<file path="config.mk">
export PLATFORM = asap7
export DESIGN_NAME = me_fetch_ctrl_flat
export DESIGN_NICKNAME = d
export VERILOG_FILES = /design/src/rtl/me_fetch_ctrl_if.sv /design/src/rtl/me_fetch_ctrl.sv /design/src/flat_wrapper.sv
export SDC_FILE = /design/constraint.sdc
export NUM_CORES = 1
export LEC_CHECK = 0
export ABC_CLOCK_PERIOD_IN_PS = 305
export BUFFER_PORTS_ARGS = -buffer_cell BUFx4_ASAP7_75t_R
export CAP_MARGIN = 30
export CORE_UTILIZATION = 40
export CORNER = TC
export CTS_CLUSTER_SIZE = 12
export DETAILED_ROUTE_END_ITERATION = 8
export HOLD_SLACK_MARGIN = 12.0
export PLACE_DENSITY = 0.65
export SLEW_MARGIN = 20
export SYNTH_ARGS = -nofsm -noshare
export SYNTH_HDL_FRONTEND = slang
export SYNTH_SLANG_ARGS = --single-unit
</file>
<file path="constraint.sdc">
# times in ps, capacitances in fF
create_clock -name clk_i -period 305 [get_ports clk_i]
set_input_delay 0 -clock clk_i [delete_from_list [all_inputs] [get_ports clk_i]]
set_output_delay 0 -clock clk_i [all_outputs]
set_load 2 [all_outputs]
</file>
<file path="src/rtl/me_fetch_ctrl_if.sv">
// Handshake and memory bus bundle for the motion-estimation row fetcher.
interface me_fetch_ctrl_if #(
    parameter int ADDR_W = 10
);
    logic              start_i;
    logic [ADDR_W-1:0] base_addr_i;
    logic [ADDR_W-1:0] stride_i;
    logic              busy_o;
    logic              done_o;
    logic              mem_rd_en_o;
    logic [ADDR_W-1:0] mem_addr_o;
    logic [183:0]      mem_data_i;
    logic              row_valid_o;
    logic [183:0]      row_data_o;
    logic              row_ready_i;
    logic [7:0]        row_idx_o;

    modport slave (
        input  start_i, base_addr_i, stride_i, mem_data_i, row_ready_i,
        output busy_o, done_o, mem_rd_en_o, mem_addr_o,
        output row_valid_o, row_data_o, row_idx_o
    );

    modport master (
        output start_i, base_addr_i, stride_i, mem_data_i, row_ready_i,
        input  busy_o, done_o, mem_rd_en_o, mem_addr_o,
        input  row_valid_o, row_data_o, row_idx_o
    );
endinterface

</file>
<file path="src/rtl/me_fetch_ctrl.sv">
// Fetches ROWS strided rows from a 1-cycle-latency memory into a
// 2-entry in-order buffer feeding the downstream split stage.
module me_fetch_ctrl #(
    parameter int ADDR_W = 10,
    parameter int ROWS   = 16
) (
    input logic          clk_i,
    input logic          rst_n_i,
    me_fetch_ctrl_if.slave bus
);
    typedef enum logic [1:0] {IDLE, FETCH, DRAIN, DONE} state_t;

    state_t            state;
    logic [ADDR_W-1:0] addr_q;
    logic [ADDR_W-1:0] stride_q;
    logic [7:0]        issued;
    logic [7:0]        ret_idx;
    logic              infl;
    logic              head;
    logic [1:0]        occ;
    logic              busy_q;
    logic              done_q;
    logic [183:0]      buf_data [2];
    logic [7:0]        buf_idx  [2];

    logic              pop;
    logic              push;
    logic              rd_en;
    logic              last_issue;
    logic              last_pop;
    logic              wr_slot;
    logic [2:0]        pending;

    always_comb begin
        pop        = (occ != 2'd0) && bus.row_ready_i;
        push       = infl;
        // buffered + in flight, less what leaves this cycle
        pending    = ({1'b0, occ} + {2'b0, infl}) - {2'b0, pop};
        rd_en      = (state == FETCH) && (pending < 3'd2);
        last_issue = rd_en && (issued == 8'(ROWS - 1));
        last_pop   = pop && (buf_idx[head] == 8'(ROWS - 1));
        wr_slot    = head ^ occ[0];
    end

    always_ff @(posedge clk_i) begin
        if (!rst_n_i) begin
            state    <= IDLE;
            addr_q   <= '0;
            stride_q <= '0;
            issued   <= '0;
            ret_idx  <= '0;
            infl     <= 1'b0;
            head     <= 1'b0;
            occ      <= 2'd0;
            busy_q   <= 1'b0;
            done_q   <= 1'b0;
        end else begin
            infl   <= rd_en;
            done_q <= 1'b0;
            unique case (state)
                IDLE: begin
                    if (bus.start_i) begin
                        addr_q   <= bus.base_addr_i;
                        stride_q <= bus.stride_i;
                        issued   <= '0;
                        ret_idx  <= '0;
                        busy_q   <= 1'b1;
                        state    <= FETCH;
                    end
                end
                FETCH: begin
                    if (rd_en) begin
                        addr_q <= addr_q + stride_q;
                        issued <= issued + 8'd1;
                        if (last_issue) state <= DRAIN;
                    end
                end
                DRAIN: begin
                    if (last_pop) begin
                        busy_q <= 1'b0;
                        done_q <= 1'b1;
                        state  <= DONE;
                    end
                end
                DONE: state <= IDLE;
            endcase
            if (push) ret_idx <= ret_idx + 8'd1;
            if (pop) head <= ~head;
            occ <= (occ + {1'b0, push}) - {1'b0, pop};
        end
    end

    always_ff @(posedge clk_i) begin
        if (push) begin
            buf_data[wr_slot] <= bus.mem_data_i;
            buf_idx[wr_slot]  <= ret_idx;
        end
    end

    always_comb begin
        bus.busy_o      = busy_q;
        bus.done_o      = done_q;
        bus.mem_rd_en_o = rd_en;
        bus.mem_addr_o  = rd_en ? addr_q : '0;
        bus.row_valid_o = (occ != 2'd0);
        bus.row_data_o  = (occ != 2'd0) ? buf_data[head] : '0;
        bus.row_idx_o   = (occ != 2'd0) ? buf_idx[head] : '0;
    end
endmodule
</file>
<file path="src/flat_wrapper.sv">
// flat-port wrapper written by rule: the top's interface ports become plain ports
module me_fetch_ctrl_flat 
#(
    parameter int ADDR_W = 10,
    parameter int ROWS   = 16
)
  (clk_i, rst_n_i, bus_start_i, bus_base_addr_i, bus_stride_i, bus_mem_data_i, bus_row_ready_i, bus_busy_o, bus_done_o, bus_mem_rd_en_o, bus_mem_addr_o, bus_row_valid_o, bus_row_data_o, bus_row_idx_o);
  me_fetch_ctrl_if #(.ADDR_W(ADDR_W)) bus_i ();
  input logic clk_i;
  input logic rst_n_i;
  input wire logic [$bits(bus_i.start_i)-1:0] bus_start_i;
  input wire logic [$bits(bus_i.base_addr_i)-1:0] bus_base_addr_i;
  input wire logic [$bits(bus_i.stride_i)-1:0] bus_stride_i;
  input wire logic [$bits(bus_i.mem_data_i)-1:0] bus_mem_data_i;
  input wire logic [$bits(bus_i.row_ready_i)-1:0] bus_row_ready_i;
  output wire logic [$bits(bus_i.busy_o)-1:0] bus_busy_o;
  output wire logic [$bits(bus_i.done_o)-1:0] bus_done_o;
  output wire logic [$bits(bus_i.mem_rd_en_o)-1:0] bus_mem_rd_en_o;
  output wire logic [$bits(bus_i.mem_addr_o)-1:0] bus_mem_addr_o;
  output wire logic [$bits(bus_i.row_valid_o)-1:0] bus_row_valid_o;
  output wire logic [$bits(bus_i.row_data_o)-1:0] bus_row_data_o;
  output wire logic [$bits(bus_i.row_idx_o)-1:0] bus_row_idx_o;
  assign bus_i.start_i = bus_start_i;
  assign bus_i.base_addr_i = bus_base_addr_i;
  assign bus_i.stride_i = bus_stride_i;
  assign bus_i.mem_data_i = bus_mem_data_i;
  assign bus_i.row_ready_i = bus_row_ready_i;
  assign bus_busy_o = bus_i.busy_o;
  assign bus_done_o = bus_i.done_o;
  assign bus_mem_rd_en_o = bus_i.mem_rd_en_o;
  assign bus_mem_addr_o = bus_i.mem_addr_o;
  assign bus_row_valid_o = bus_i.row_valid_o;
  assign bus_row_data_o = bus_i.row_data_o;
  assign bus_row_idx_o = bus_i.row_idx_o;
  me_fetch_ctrl #(.ADDR_W(ADDR_W), .ROWS(ROWS)) u_core (.clk_i(clk_i), .rst_n_i(rst_n_i), .bus(bus_i));
endmodule
</file>
Yosys cells after proc, flatten, opt, wreduce, memory -nomap -nowiden
Memories as Yosys holds them, arrays and structs flattened. A register that Yosys moved wholly into a read port is not among the register bits. Cells that the tools add are included.

Memories kept: 2. Word-level logic and storage cells: 73. Output and inout bits: 206. Bits of input ports: 208. Flip-flop bits (word level): 44. Memory bits (writable): 384.

Add/sub/neg operators: 7. Multiplexer cells: 26. Equality and inequality tests: 9. Order comparisons: 1. Bitwise logic cells: 2. Reduce and logical (&&, ||, !) cells: 16.

Memory list: u_core.buf_data (depth 2, bits a word 184, rd ports 1, clocked after memory_dff 1, write ports 1, line me_fetch_ctrl.sv:23) `logic [183:0] buf_data [2];`; u_core.buf_idx (depth 2, bits a word 8, rd ports 1, clocked after memory_dff 1, write ports 1, line me_fetch_ctrl.sv:24) `logic [7:0] buf_idx [2];`.

Operators with widths (number): $mux W184 (1); $mux W8 (5); $mux W10 (3); $pmux W10 S2 (1); $add A8 B1 Y8 const B (2); $eq A8 B4 Y1 const B (2); $pmux W8 S2 (1); $add A10 B10 Y10 (1); $reduce_bool A2 Y1 (5); $mux W1 (9); $mux W2 (4); $pmux W2 S4 (1); $ne A2 B1 Y1 const B (3); $reduce_and A2 Y1 (3); $reduce_and A3 Y1 (2); $eq A2 B2 Y1 const B (2); $logic_and A1 B1 Y1 (4); $reduce_and A4 Y1 (1); $add A2 B1 Y3 (1); $lt A3 B2 Y1 const B (1); $sub A3 B1 Y3 (1); $add A2 B1 Y2 (1); $eq A2 B1 Y1 const B (1); $logic_not A2 Y1 (1); 5 further kinds (5).

Logic depth before layout (Yosys ltp)
Depth in word-level cells: 9. Depth in mapped cells: 8. Mapped depth without buffers: 8.

Least setup slack after synthesis
No wires, ideal clock.

Kind: reg-to-reg. Start point: reg u_core.addr_q[0]. End point: reg u_core.addr_q[8]. Data required time: 284.7 ps. Stages on the path, launching flop included: 9. Path slack: 10.7 ps. Clock period less this slack: 294.3 ps. Path buffers: 0. Setup time: 20.3 ps. Arrival time: 274.0 ps. Path through: DFFHQNx1 -> NOR2x1 -> FAx1 -> MAJx3 -> MAJx2 -> OA211x2 -> XNOR2x1 -> AO22x1 -> AO22x1.

Cells in the longest elaborated chain, start to end: 3.

Ends and longest elaborated chain: start, declared (line me_fetch_ctrl.sv:14) `logic [ADDR_W-1:0] addr_q;`; start signal, assigned (line me_fetch_ctrl.sv:63) `addr_q <= bus.base_addr_i;`; start signal, assigned (line me_fetch_ctrl.sv:73) `addr_q <= addr_q + stride_q;`; $add A10 B10 Y10 (line me_fetch_ctrl.sv:73); $mux W10 (line me_fetch_ctrl.sv:72) `if (rd_en) begin`; $pmux W10 S2 (line me_fetch_ctrl.sv:60) `unique case (state)`.

Every way passes these cells. The select of a mux whose other input is x is not followed. A chain may end at the register's enable or synchronous reset.

==> key figures <==
Run status
  • Result of the run: finished, violations left
  • Violated checks: negative setup slack

Timing
  • Post-Route Skew: approximately 9.5 ps
  • Final Max Slew Viols: 0
  • Final total negative setup slack: -3071 ps
  • Final critical path time including I/O delays and setup: 333 ps
  • Final worst-path cycle share: 109%
  • Transition time at the pin with the least slew margin: around 240 ps
  • Max-slew headroom at the worst pin: between 20 and 25%
  • Crit path setup slack, layout: -28.2 ps
  • Highest achievable clock rate: 3.00 GHz
  • Final setup violating endpoints: 203
  • Setup repair after global routing missed its margin: yes
  • Number of hold violations in the final report: 0

Setup path
  • Maximum fanout encountered on the critical timing path: 33
  • Endpoint class of the critical path: output port
  • Setup slack on the worst flop-to-flop path: -8 ps
  • Required time reported for the critical path endpoint: approximately 310 ps
  • Reg-to-reg endpoint: u_core.buf_idx[0][0]$_DFFE_PP_
  • Critical path launch point type: flop
  • Worst path arrival time: 333 ps
  • Worst reg-to-reg path cell count: 4
  • Worst setup path class: flop to output port
  • Source of the worst register-to-register timing path: u_core.infl$_SDFF_PN0_
  • Crit path capture: bus_row_data_o[57]

Layout
  • Antenna diodes: 0
  • Fill cell instance count of the final layout: roughly 2900
  • Net count of the finished layout: roughly 3800
  • Fraction of final layout cells sized beyond drive strength 1: 53.4%
  • Area growth from synthesis to layout: 52.1%

Power and ir drop
  • Proportion of power drawn by combinational gates: between 30% and 40%
  • Switching power summed over all nets: between 2000 and 2500 uW
  • Internal power: roughly 5500 uW
  • Power share of the sequential group: 43.5%
  • Static leakage power: roughly 0.43 uW
  • Max rail drop VDD: between 7000 and 8000 uV
  • Tot Pwr: roughly 7900 uW
  • Fraction of power consumed by the clock network: between 20% and 30%
  • Share of total power consumed by net switching: between 20% and 30%
  • Power per cell area: 18400 nW/um^2

Clock network
  • Deepest clock path buffer count: 3
  • Number of buffers created by CTS: just over 40
  • TritonCTS clock tree: built
  • Worst-skew pair later-pin latency: ~95 ps
  • Number of H-tree levels: 2
  • Clock tree sinks: between 400 and 500
  • Worst-path clk slew: between 10 and 15 ps
  • Clock tree root driver cell: BUFx8

Floorplanning
  • Width of the die: approximately 28 um
  • Initial Utilization: about two fifths
  • Site Rows: slightly below 100
  • Boundary Pins: between 400 and 500
  • Vertical die dimension: ~28 um
  • CORE AREA: just under 700 sq um
  • Overall die area: 811 sq um

GRT
  • Global routing's busiest layer: M2
  • Global Route Usage Sum: between 10% and 20%
  • Global Route M2 Usage: 24.1%
  • Wire length of the first global-routing pass: between 10 and 15 mm
  • Global Route M3 Usage: about 22%
  • Via count of the first global-routing pass: between 20000 and 25000
  • Total congestion overflow: 0
  • Maximum number of pins on one net before global-route repair: 87
  • M4 Track Usage GR: roughly 3.7%

Placed design
  • Pre-CTS worst setup slack: around 2.2 ps
  • Post-DP HPWL: about 4.8 mm
  • Gpl congestion: between 0.5 and 0.6
  • Number of buffers added on ports: roughly 410

Logic synthesis
  • Flip-flop and latch count after synthesis: approximately 430
  • Average instance area after synthesis: 0.126 sq um
  • Number of standard cells after synthesis: approximately 2200
  • Synth top area cells: DFFHQNx1, AO21x1, OA211x2
  • Commonest register cell after synthesis: DFFHQNx1
  • Netlist cell types: 38
  • Net Count, Synth: about 2400
  • Sequential area share after synthesis: between 40 and 50%
  • Library cell with the largest summed area after synthesis: DFFHQNx1
  • Share of synthesized flip-flops with an asynchronous set or reset: 0%
  • Top-area cell type share of the netlist area: between 40% and 50%
  • Ranking of synthesized cells by instance count: DFFHQNx1, AO21x1, INVx1
  • Number of warning messages in the yosys log: 1
  • Top-count cell post-synth: DFFHQNx1
  • Synthesized cell area: about 280 sq um

Route
  • # DRC: 0
  • M3 wire length: 4.28 mm
  • Detail Route Antenna Nets: 0
  • Routed length on M2: 2.91 mm
  • M4 wire length: approximately 1000 um
  • Count of routing violations after the opening detailed-route iteration: between 500 and 600
  • Routed len/inst: between 2 and 2.5 um
  • Post-detailed-routing wire length: between 8 and 9 mm
  • Router iterations before antenna repair: 4
  • Number of vias per cell after detailed routing: 6.82
  • Via Count: 26400

Job
  • Max-cap violations: 0

Worst hold path
  • Startpoint of the tightest hold check path: bus_row_ready_i
  • Hold/Removal Path Class: input pin to flop
cell families after synthesis:
logic type	Yosys count	synth area share [%]
flops	429	44.6
xor+xnor	22	1.27
compound gates	652	23.1
simple gates	699	22.0
buf+inv	412	8.69
fa+ha+maj	7	0.369
placed cells by master, fill, tap and decap left out, types with 2 or more instances in the layout:
cell type	synthesis	layout
OR5x1	3	3
BUFx10	0	7
AND5x1	2	2
OR2x2	9	9
BUFx3	6	44
BUFx8	0	9
MAJx3	3	3
OA211x2	214	214
BUFx4	0	350
BUFx2	160	1025
NOR2x1	193	193
OA21x2	26	26
OR3x1	17	17
OAI21x1	2	2
NAND2x1	223	187
AOI21x1	2	2
AO32x1	7	7
BUFx4f	15	10
XOR2x2	6	6
OR4x1	7	7
BUFx6f	3	85
AND4x1	3	3
BUFx16f	0	41
AND3x1	216	216
AO21x1	391	391
DFFHQNx1	429	428
AO22x1	2	2
XNOR2x2	14	14
AND2x2	24	24
OA22x2	3	3
XNOR2x1	2	2
INVx1	227	226
NAND2x2	1	37
MAJx2	3	3
BUFx12f	0	24
through the flow:
step	cell area (sq um)	cells	hold slack, ps	utilization [%]
after floorplan	280	2221	8.20	-
after global placement	325	2774	33.4	47.0
after detailed placement	325	2774	33.6	47.0
after CTS	386	3410	-47.7	55.8
after global routing	426	3877	14.5	61.6
final	426	3877	16.3	61.6
worst min-delay path by stage:
stage,slack (ps),to,cells after the start
3_3_place_gp,33,u_core.buf_data[0][157]$_DFFE_PP_,2
5_1_grt,15,u_core.occ[1]$_SDFF_PN0_,7
2_1_floorplan,8,u_core.buf_data[0][100]$_DFFE_PP_,1
4_1_cts,-48,u_core.addr_q[6]$_SDFFE_PN0P_,3
3_5_place_dp,34,u_core.buf_data[0][52]$_DFFE_PP_,2
6_report,16,u_core.occ[1]$_SDFF_PN0_,7
routing by layer:
| layer | vias to the layer above | share of wire (%) |
|---|---|---|
| M1 | 10200 | - |
| M2 | 14100 | 34 |
| M3 | 1789 | 50 |
| M4 | 335 | 12 |
| M5 | 4 | 3.9 |
| M6 | 2 | 0.047 |
| M7 | - | 0.023 |
critical path: stages (launching register included):
cell      delay (ps)
DFFHQNx3          85
BUFx12f           33
BUFx12f           25
OA211x2           47
BUFx4             28
power groups by stage:
stage	Clock [uW]	Sequential (uW)	Combinational (uW)
2_1_floorplan	0	3390	1900
3_3_place_gp	0	3420	2370
3_5_place_dp	0	3430	2400
4_1_cts	1580	3390	2630
5_1_grt	1630	3450	3000
6_report	1570	3420	2870
area by class of cell:
type | count | area [sq um] | share of cell area (%)
repair buffers | 1545 | 137 | 32.2
clock inverters | 1 | 0.379 | 0.0889
inverters | 228 | 10.0 | 2.36
well taps | 243 | 7.09 | 1.66
clock buffers | 51 | 13.5 | 3.17
multi-input cells | 1380 | 133 | 31.2
flip-flops and latches | 429 | 125 | 29.4
registers in the layout, indices dropped and copies added, names as in the netlist, named ones only:
register	cells
u_core.stride_q	10
u_core.addr_q	10
u_core.bus.done_o	1
u_core.ret_idx	8
u_core.state	2
u_core.issued	8
u_core.buf_idx	16
u_core.bus.busy_o	1
u_core.head	1
u_core.buf_data	368
u_core.occ	2
u_core.infl	1
timing repair:
item	CTS	global route
pin swaps	14	23
endpoints found under the setup margin	198	212
hold endpoints to repair	413	299
hold buffers	571	446
gates resized for setup	120	122
setup buffers	7	7
gates cloned	6	15
No activity file was read; power rests on OpenSTA's default activity.
